`config.mk`:
```
export PLATFORM = asap7
export DESIGN_NAME = fixed_to_float
export DESIGN_NICKNAME = d
export VERILOG_FILES = /design/src/rtl/fixed_to_float.sv
export SDC_FILE = /design/constraint.sdc
export NUM_CORES = 1
export LEC_CHECK = 0
export ABC_AREA = 1
export BUFFER_PORTS_ARGS = -buffer_cell BUFx2_ASAP7_75t_R
export CORE_MARGIN = 1.2
export CORE_UTILIZATION = 50
export CORNER = TC
export CTS_BUF_LIST = BUFx8_ASAP7_75t_R
export CTS_CLUSTER_DIAMETER = 10
export DETAILED_ROUTE_END_ITERATION = 10
export HOLD_SLACK_MARGIN = 5.0
export PLACE_DENSITY = 0.72
export SLEW_MARGIN = 20
export SYNTH_ARGS = -nofsm -noshare
export SYNTH_HDL_FRONTEND = slang
export SYNTH_SLANG_ARGS = --single-unit
```
`constraint.sdc`:
```
# times in ps, capacitances in fF
create_clock -name clk -period 620 [get_ports clk]
set_input_delay 124 -clock clk [delete_from_list [all_inputs] [get_ports clk]]
set_output_delay 124 -clock clk [all_outputs]
set_load 1 [all_outputs]
```
`src/rtl/fixed_to_float.sv`:
```
// Sign/magnitude/fractional-count fixed-point to IEEE-754 single converter.
// Normalises one bit per cycle behind valid/ready handshakes on input and output.
module fixed_to_float (
    input  logic        clk,
    input  logic        rst,
    input  logic        in_valid,
    output logic        in_ready,
    input  logic        sign_in,
    input  logic [23:0] mag_in,
    input  logic [7:0]  frac_in,
    output logic        out_valid,
    input  logic        out_ready,
    output logic [31:0] result
);

    typedef enum logic [1:0] {
        IDLE,
        NORM,
        DONE
    } state_t;

    state_t      state;
    logic        sign_q;
    logic [23:0] sh;
    logic [4:0]  s;
    logic [7:0]  frac_q;
    logic signed [9:0] e;

    // Biased exponent once bit 23 is reached: 127 + 23 - shifts - fractional bits.
    always_comb begin
        e = 10'sd150 - $signed({5'b0, s}) - $signed({2'b0, frac_q});
    end

    always_ff @(posedge clk) begin
        if (rst) begin
            state     <= IDLE;
            in_ready  <= 1'b1;
            out_valid <= 1'b0;
            result    <= '0;
            sign_q    <= 1'b0;
            sh        <= '0;
            s         <= '0;
            frac_q    <= '0;
        end else begin
            case (state)
                IDLE: begin
                    if (in_valid) begin
                        sign_q   <= sign_in;
                        sh       <= mag_in;
                        frac_q   <= frac_in;
                        s        <= '0;
                        in_ready <= 1'b0;
                        if (mag_in == '0) begin
                            result    <= {sign_in, 31'b0};
                            out_valid <= 1'b1;
                            state     <= DONE;
                        end else begin
                            state <= NORM;
                        end
                    end
                end
                NORM: begin
                    if (!sh[23]) begin
                        sh <= {sh[22:0], 1'b0};
                        s  <= s + 5'd1;
                    end else begin
                        // No denormals: anything below the normal range flushes to signed zero.
                        if (e <= 10'sd0)
                            result <= {sign_q, 31'b0};
                        else
                            result <= {sign_q, e[7:0], sh[22:0]};
                        out_valid <= 1'b1;
                        state     <= DONE;
                    end
                end
                DONE: begin
                    if (out_ready) begin
                        out_valid <= 1'b0;
                        in_ready  <= 1'b1;
                        state     <= IDLE;
                    end
                end
                default: state <= IDLE;
            endcase
        end
    end

endmodule

```
==> impl_metrics.py, run 1 <==
metrics = {
    "status": {
        "status": "complete, no violations",
    },
    "worst_setup_path": {
        "cp_slowest_cell": "DFFHQNx1",
        "cp_max_fo": 27,
        "ff2ff_setup_slack_ps": 58,
        "r2r-start": "s[0]",
        "crit_chain": "XOR2x2, FAx1, FAx1, AOI21x1, OAI21x1, OAI21x1, FAx1, INVx1, OR3x1, NOR2x1, OAI21x1, AOI21x1, NAND2x1, NOR2x1, AOI21x1, BUFx6f, NAND2x1, AOI21x1",
        "r2r_end": "result[12]",
        "crit_top_cell": "AOI21x1",
        "end_kind": "register",
        "r2r_cells": 18,
        "critPathMaxStageDelay_ps": 83,
        "crit_required_ps": 657,
        "crit_type": "reg -> reg",
        "worstSetupStartpointType": "register",
        "crit_start": "s[0]",
        "arrival_ps": 599,
    },
    "route": {
        "wl_um": 1130,
        "drc_errors": 0,
        "post_drt_wl_per_cell_um": 1.83,
        "drtIter0Drc": 87,
        "first_pass_iters": 4,
        "viasPerCell": 6.83,
        "vias": 4220,
        "drt.antenna.violating_nets": 0,
    },
    "floorplanning": {
        "fp.coreArea_sq_um": 112,
        "pin_count": 71,
        "die_width_um": 13.1,
        "initial_core_util_pct": 51.3,
        "die_h_um": 13.1,
        "rows": 39,
        "die_area_sq_um": 172,
    },
    "grt": {
        "grt_max_degree": 36,
        "gr-total-overflow": 0,
        "track_usage_pct": 8.09,
        "grt_pass1_vias": 3992,
        "grt_first_pass_wirelength_um": 1870,
    },
    "synth": {
        "postSynthAreaPerCell_sq_um": 0.121,
        "async_reset_ff_share_pct": 0,
        "synthCells": 476,
        "yosys.area.top_type": "DFFHQNx1",
        "ys_seq_area_share_pct": 37.6,
        "synth_flop_cell": "DFFHQNx1",
        "ys_seq_elements": 74,
        "synth_fp_nets": 516,
        "ys.warnings.count": 1,
        "yosys.cell_types.count": 30,
        "syn-cell-area_sq_um": 57.4,
        "synth.area.top_cells": "DFFHQNx1 (38%), AOI21x1 (8.3%), OA21x2 (7.5%)",
        "yosysTopAreaCellShare_pct": 37.6,
        "yosys.cell_count.top_type": "INVx1",
        "synth_commonest_cells": "INVx1 (90), DFFHQNx1 (74), NAND2x1 (42), OA21x2 (42), AOI21x1 (41)",
    },
    "sta": {
        "finalCriticalPeriod_ps": 562,
        "period_share_pct": 90.6,
        "tns_ps": 0,
        "skew_ps": 2.77,
        "tightest_slew_ps": 203,
        "slew_violations": 0,
        "rsz0062_at_grt": "no",
        "final_hold_viol_count": 0,
        "max_slew_margin_pct": 36.5,
        "setup_viol": 0,
        "fmax_mhz": 1780,
    },
    "power": {
        "cellPowerDensity_nw_per_um2": 8130,
        "power.total_w": 0.000533,
        "sw_frac_of_total_pct": 37.4,
        "p_seq_share_pct": 38.3,
        "pwr-share-comb_pct": 39.0,
        "p_leak_nw": 59.5,
        "power.switching_w": 0.000200,
        "power_frac_clock_pct": 22.6,
        "internal-power_w": 0.000334,
        "ir_drop_v": 0.00312,
    },
    "cells_and_area": {
        "diodes": 0,
        "layout-drive-gt1-share_pct": 32.8,
        "instances_no_fill": 618,
        "finalNetCount": 575,
        "area_growth_pct": 14.3,
        "post-route-util_pct": 58.6,
    },
    "worst_hold_path": {
        "min_path_cells": 2,
        "hold_path.class": "reg -> reg",
        "hp-start": "result[10]",
        "hold_end": "result[10]",
    },
    "clock_network": {
        "htreeDepth": 3,
        "cts_made_buffers": 9,
        "cts_hold_buf": 0,
        "clk_pin_slew_ps": 18,
        "cts.sinks": 74,
        "cts_root_buffer": "BUFx8",
        "cts.repair.resized": 0,
        "cts_setup_buffers": 0,
        "clock_path_buffers": 2,
        "cts_tree": "built",
        "clk_latency_ps": 54,
    },
    "place": {
        "port_buffers": 70,
        "dp.cells": 602,
        "dp_hpwl_um": 797,
        "place_congestion": 0.557,
    },
    "run": {
        "drv_cap": 0,
    },
}
[worst max-delay path: cells and delay by family, from the launching register on]
family / cells / cell delay [ps]
xor gates and xnor gates: 1 / 48
adders and majority gates: 3 / 150
AOI/OAI and AO/OA: 7 / 121
DFF: 1 / 83
buffers and inverters: 2 / 55
and+or+nand+nor: 5 / 78
[worst max path at each step]
stage	to	slack, ps	depth (start not counted)
6_report	result[12]	58	18
5_1_grt	result[3]	28	19
4_1_cts	result[1]	57	18
3_5_place_dp	result[19]	62	18
3_3_place_gp	result[10]	74	18
2_1_floorplan	result[24]	74	18
[power groups by stage]
| stage | Combinational [W] | Clock (W) | Sequential [W] |
|---|---|---|---|
| 6_report | 0.000208 | 0.000121 | 0.000204 |
| 5_1_grt | 0.000220 | 0.000126 | 0.000206 |
| 4_1_cts | 0.000209 | 0.000121 | 0.000205 |
| 3_5_place_dp | 0.000208 | 0 | 0.000210 |
| 3_3_place_gp | 0.000206 | 0 | 0.000209 |
| 2_1_floorplan | 0.000192 | 0 | 0.000204 |
[area by class of cell]
class / count / area [sq um]
fill: 626 / 46.4
multi-input combinational: 283 / 29.6
sequential: 74 / 21.6
timing repair buffer: 76 / 5.80
inverter: 91 / 3.99
tap: 78 / 2.27
clock buffer: 11 / 1.92
clock inverter: 5 / 0.452
[layer usage]
layer | track usage, % | up-vias | wire length [um]
M4 | 2.23 | 42 | 108
M5 | 3.10 | 0 | 38
M1 | - | 1670 | -
M6 | 0 | 0 | 0
M2 | 19.3 | 2246 | 474
M7 | 0 | - | 0
M3 | 14.9 | 262 | 507
[layout by cell type, fill, tap and decap left out, types with 5 or more instances in the layout]
cell and count:
AND2x2 28, OR4x1 6, XOR2x2 7, AND3x1 5
NOR2x1 16, DFFHQNx1 74, OA21x2 42, NAND2x1 42
BUFx2 70, AO21x1 40, OAI21x1 9, INVx1 90
AO32x1 24, BUFx8 11, AOI21x1 41
[through the flow]
step	instance area [sq um]	hold slack [ps]	worst slack (ps)
floorplan	57.4	64.3	74.4
global placement	63.0	66.1	73.8
detailed placement	63.3	66.2	62.1
CTS	65.6	66.5	56.8
global route	65.6	67.8	28.2
finish	65.6	66.0	58.4
[state kept, by name (all words and copies together) (netlist names)]
signal and cells:
result 32, sh 24, frac_q 8, s 5
state 2, in_ready 1, out_valid 1, sign_q 1
[logic make-up (layout without fill, tap and decap cells)]
group	count (synthesis)	after routing	share of synthesized area, %
buffers and inverters	119	183	10.9
and+or+nand+nor	107	107	17.5
DFF	74	74	37.6
adders and majority gates	5	5	1.52
AOI/OAI and AO/OA	162	162	30.0
xor gates and xnor gates	9	9	2.54
(Power assumes the default switching activity.)
==> run 2: changes to the inputs <==
--- a/config.mk
+++ b/config.mk
@@ -8,3 +8,3 @@
 export ABC_AREA = 1
-export BUFFER_PORTS_ARGS = -buffer_cell BUFx2_ASAP7_75t_R
+export BUFFER_PORTS_ARGS = -buffer_cell BUFx4_ASAP7_75t_R
 export CORE_MARGIN = 1.2
==> constraint.sdc (replaced) <==
# times in ps, capacitances in fF
create_clock -name clk -period 620 [get_ports clk]
set_input_delay 62 -clock clk [delete_from_list [all_inputs] [get_ports clk]]
set_output_delay 62 -clock clk [all_outputs]
set_load 1 [all_outputs]
==> impl_metrics.py, run 2 (synthesized netlist as in run 1, its figures left out) <==
metrics = {
    "route": {
        "post_drt_wl_per_cell_um": 1.85,
        "first_pass_iters": 3,
        "viasPerCell": 6.72,
        "wl_um": 1140,
        "vias": 4144,
        "drtIter0Drc": 75,
        "drt.antenna.violating_nets": 0,
        "drc_errors": 0,
    },
    "floorplanning": {
        "fp.coreArea_sq_um": 112,
        "initial_core_util_pct": 51.3,
        "die_width_um": 13.1,
        "die_h_um": 13.1,
        "die_area_sq_um": 172,
        "pin_count": 71,
        "rows": 39,
    },
    "grt": {
        "gr-total-overflow": 0,
        "grt_pass1_vias": 3858,
        "grt_max_degree": 37,
        "track_usage_pct": 8.11,
        "grt_first_pass_wirelength_um": 1850,
    },
    "power": {
        "p_leak_nw": 64.4,
        "power.total_w": 0.000538,
        "ir_drop_v": 0.00299,
        "cellPowerDensity_nw_per_um2": 7970,
    },
    "status": {
        "status": "complete, no violations",
    },
    "worst_setup_path": {
        "crit_type": "reg -> reg",
        "r2r-start": "s[0]",
        "arrival_ps": 602,
        "cp_max_fo": 27,
        "worstSetupStartpointType": "register",
        "r2r_end": "result[7]",
        "crit_required_ps": 655,
        "r2r_cells": 18,
        "ff2ff_setup_slack_ps": 53,
        "end_kind": "register",
    },
    "clock_network": {
        "cts_tree": "built",
        "cts_hold_buf": 0,
        "clk_latency_ps": 53,
        "cts_made_buffers": 9,
        "cts_setup_buffers": 0,
        "clk_pin_slew_ps": 16,
        "clock_path_buffers": 2,
        "cts_root_buffer": "BUFx8",
        "htreeDepth": 3,
        "cts.sinks": 74,
        "cts.repair.resized": 0,
    },
    "sta": {
        "fmax_mhz": 1760,
        "finalCriticalPeriod_ps": 567,
        "slew_violations": 0,
        "skew_ps": 3.08,
        "tightest_slew_ps": 211,
        "max_slew_margin_pct": 34.1,
        "setup_viol": 0,
        "rsz0062_at_grt": "no",
        "period_share_pct": 91.4,
        "tns_ps": 0,
        "final_hold_viol_count": 0,
    },
    "worst_hold_path": {
        "min_path_cells": 2,
        "hp-start": "frac_in[2]",
        "hold_path.class": "in -> reg",
        "hold_end": "frac_q[2]",
    },
    "cells_and_area": {
        "largest_reg_flops": 32,
        "diodes": 0,
        "top_register": "result",
        "reg_top3": "result: 32 flops, sh: 24 flops, frac_q: 8 flops",
        "final_common_cell": "INVx1",
        "final_cell_mix": "INVx1 (90), DFFHQNx1 (74), BUFx4 (70)",
        "n_fill_cell": 608,
        "layout-drive-gt1-share_pct": 32.7,
        "area_growth_pct": 17.7,
        "finalNetCount": 574,
    },
    "place": {
        "port_buffers": 70,
        "place_congestion": 0.556,
        "dp_hpwl_um": 815,
    },
    "run": {
        "drv_cap": 0,
    },
}
-- run 2: layer usage --
| layer | track usage (%) | routed length (um) |
|---|---|---|
| M7 | 0 | 0 |
| M6 | 0 | 0 |
| M5 | 2.80 | 39 |
| M4 | 2.48 | 102 |
| M3 | 14.7 | 508 |
| M2 | 19.7 | 490 |
-- run 2: worst max-delay path by stage --
| stage | from | endpoint | cells after the start |
|---|---|---|---|
| 6_report | s[0] | result[7] | 18 |
| 5_1_grt | s[0] | result[3] | 19 |
| 4_1_cts | s[0] | result[6] | 18 |
| 3_5_place_dp | s[0] | result[20] | 18 |
| 3_3_place_gp | s[0] | result[10] | 18 |
| 2_1_floorplan | s[1] | result[24] | 18 |
-- run 2: critical path, stage by stage, from the launching register on --
cell	delay, ps
DFFHQNx1	83
XOR2x2	49
FAx1	45
FAx1	42
AOI21x1	32
OAI21x1	19
OAI21x1	19
FAx1	64
INVx1	18
OR3x1	20
NOR2x1	14
OAI21x1	10
AOI21x1	13
NAND2x1	16
NOR2x1	12
AOI21x1	15
BUFx6f	38
NAND2x1	17
AOI21x1	14
-- run 2: final cells by class --
| type | instances | area (sq um) | area share [%] |
|---|---|---|---|
| multi-input cells | 283 | 29.6 | 43.8 |
| flip-flops and latches | 74 | 21.6 | 31.9 |
| inverters | 91 | 3.99 | 5.91 |
| well taps | 78 | 2.27 | 3.36 |
| repair buffers | 75 | 7.76 | 11.5 |
| clock buffers | 11 | 1.92 | 2.85 |
| clock inverters | 5 | 0.452 | 0.669 |
-- run 2: power breakdown --
part	total (W)	switching [W]	internal, W
logic	0.000214	0.000125	0.0000895
registers	0.000204	0.0000191	0.000185
clock network	0.000120	0.0000553	0.0000643
total	0.000538	0.000199	0.000339
-- run 2: per-stage QoR --
stage / setup slack (ps) / cells / hold WS (ps) / cell area, sq um / util, %
floorplan: 74.4 / 476 / 64.3 / 57.4 / -
global placement: 73.4 / 599 / 66.0 / 64.9 / 58.0
detailed placement: 56.7 / 601 / 66.2 / 65.2 / 58.2
CTS: 52.8 / 617 / 37.8 / 67.6 / 60.3
global route: 19.5 / 617 / 36.5 / 67.6 / 60.3
finish: 53.1 / 617 / 39.2 / 67.6 / 60.3
==> run 3: changes to the inputs <==
Settings changed: ABC_AREA 1 to 0, CTS_CLUSTER_SIZE from default to 25, PLACE_DENSITY 0.72 to 0.73.
==> impl_metrics.py, run 3 <==
metrics = {
    "synth": {
        "synth_flop_cell": "DFFHQNx1",
        "synthCells": 434,
        "syn-cell-area_sq_um": 56.7,
        "yosysTopAreaCellShare_pct": 38.0,
        "ys_seq_area_share_pct": 38.0,
        "ys_seq_elements": 74,
        "yosys.cell_count.top_type": "DFFHQNx1",
        "yosys.cell_types.count": 36,
        "synth_fp_nets": 474,
        "synth_commonest_cells": "DFFHQNx1 (74), INVx1 (57), NOR2x1 (54)",
        "yosys.area.top_type": "DFFHQNx1",
        "postSynthAreaPerCell_sq_um": 0.131,
        "ys.warnings.count": 1,
        "synth.area.top_cells": "DFFHQNx1 (38%), OA21x2 (8.8%), NOR2x1 (8.3%)",
        "async_reset_ff_share_pct": 0,
    },
    "sta": {
        "whs_ps": 41.3,
        "finalCriticalPeriod_ps": 604,
        "period_share_pct": 97.4,
        "slew_violations": 0,
        "max_slew_margin_pct": 45.0,
        "rsz0062_at_grt": "no",
        "tightest_slew_ps": 176,
        "final_hold_viol_count": 0,
        "skew_ps": 3.38,
        "tns_ps": 0,
        "fmax_mhz": 1660,
        "setup_viol": 0,
    },
    "place": {
        "dpl-instance-area_sq_um": 64.4,
        "dp_hpwl_um": 809,
        "place_congestion": 0.570,
        "port_buffers": 70,
    },
    "worst_setup_path": {
        "crit_type": "reg -> reg",
        "arrival_ps": 651,
        "crit_required_ps": 668,
        "end_kind": "register",
        "cp_max_fo": 24,
        "worstSetupStartpointType": "register",
    },
    "cells_and_area": {
        "final_cell_mix": "DFFHQNx1 (73), BUFx4 (70), INVx1 (58)",
        "top_register": "result",
        "final_area_sq_um": 67.2,
        "final_common_cell": "DFFHQNx1",
        "largest_reg_flops": 32,
        "finalNetCount": 540,
        "n_fill_cell": 583,
        "area_growth_pct": 18.4,
        "reg_top3": "result: 32 flops, sh: 24 flops, frac_q: 8 flops",
        "diodes": 0,
        "layout-drive-gt1-share_pct": 41.8,
    },
    "worst_hold_path": {
        "hold_path.class": "in -> reg",
    },
    "floorplanning": {
        "die_h_um": 13.1,
        "initial_core_util_pct": 52.2,
        "die_width_um": 13.1,
        "fp.coreArea_sq_um": 109,
        "pin_count": 71,
        "rows": 38,
        "die_area_sq_um": 170,
    },
    "power": {
        "p_leak_nw": 63.3,
        "power.total_w": 0.000341,
        "ir_drop_v": 0.00236,
        "cellPowerDensity_nw_per_um2": 5070,
    },
    "route": {
        "viasPerCell": 6.87,
        "post_drt_wl_per_cell_um": 1.91,
        "drtIter0Drc": 92,
        "drc_errors": 0,
        "vias": 3994,
        "wl_um": 1110,
        "first_pass_iters": 5,
        "drt.antenna.violating_nets": 0,
    },
    "clock_network": {
        "htreeDepth": 3,
        "clk_latency_ps": 54,
        "cts_hold_buf": 0,
        "clk_pin_slew_ps": 16,
        "clock_path_buffers": 2,
        "cts_tree": "built",
        "cts.sinks": 74,
        "cts_root_buffer": "BUFx8",
        "cts_made_buffers": 9,
    },
    "grt": {
        "track_usage_pct": 8.13,
        "grt_max_degree": 33,
        "grt_first_pass_wirelength_um": 1770,
        "gr-total-overflow": 0,
        "grt_pass1_vias": 3742,
    },
    "run": {
        "drv_cap": 0,
    },
    "status": {
        "status": "complete, no violations",
    },
}
[run 3: per-stage QoR]
step,instances,util [%],setup slack [ps]
3_5_place_dp,562,59.3,12.6
5_1_grt,581,61.8,0.0945
2_1_floorplan,434,-,52.4
4_1_cts,578,61.6,9.18
6_report,581,61.8,16.2
3_3_place_gp,562,59.3,26.3
[run 3: worst paths after layout]
kind	end	start	cells past startpoint	slack [ps]
setup reg to reg	result[5]	s[0]	15	16
hold / removal	state[1]	out_ready	3	41
hold reg to reg	result[24]	result[24]	1	53
setup / recovery	result[5]	s[0]	15	16
[run 3: cell type report]
type	count	area, sq um	area share (%)
Clock buffer	10	1.75	2.61
Clock inverter	6	0.700	1.04
Inverter	57	2.49	3.71
Multi-Input combinational cell	277	30.2	45.0
Sequential cell	74	21.6	32.2
Tap cell	76	2.22	3.30
Timing Repair Buffer	81	8.16	12.2
[run 3: logic make-up after synthesis]
group | Yosys count | synth area share, %
AO/OA/AOI/OAI | 120 | 25.9
XOR/XNOR | 12 | 3.44
adder cells (fa/ha/maj) | 3 | 1.08
buffers and inverters | 83 | 8.64
flip-flops | 74 | 38.0
AND/OR/NAND/NOR | 142 | 22.9
[run 3: where the power goes]
part / internal [W] / switching (W)
combinational: 0.0000337 / 0.0000320
sequential: 0.000153 / 0.00000775
clock: 0.0000591 / 0.0000557
[run 3: repair_timing]
| item | 4_1_cts | 5_1_grt |
|---|---|---|
| resized for setup | 0 | 1 |
| setup buffers | 0 | 3 |
| setup endpoints to repair | 0 | 24 |
[run 3: worst max-delay path: stages (launching register included)]
cell,delay [ps]
DFFHQNx2,72
XOR2x2,44
FAx1,31
FAx1,52
OA211x2,43
NOR3x1,13
AO22x1,37
OA21x2,28
OA21x2,25
FAx1,37
INVx1,19
OR5x1,46
AO21x1,23
OR5x1,46
BUFx3,34
AO22x2,39
[run 3: routing by layer]
metal | GRT usage (%) | wire, um | share of wire, % | vias to the layer above
M6 | 0 | 0 | 0 | 0
M5 | 3.39 | 47 | 4.2 | 0
M7 | 0 | 0 | 0 | -
M3 | 15.2 | 502 | 45 | 212
M1 | - | - | - | 1584
M4 | 2.21 | 106 | 9.5 | 47
M2 | 19.1 | 454 | 41 | 2151
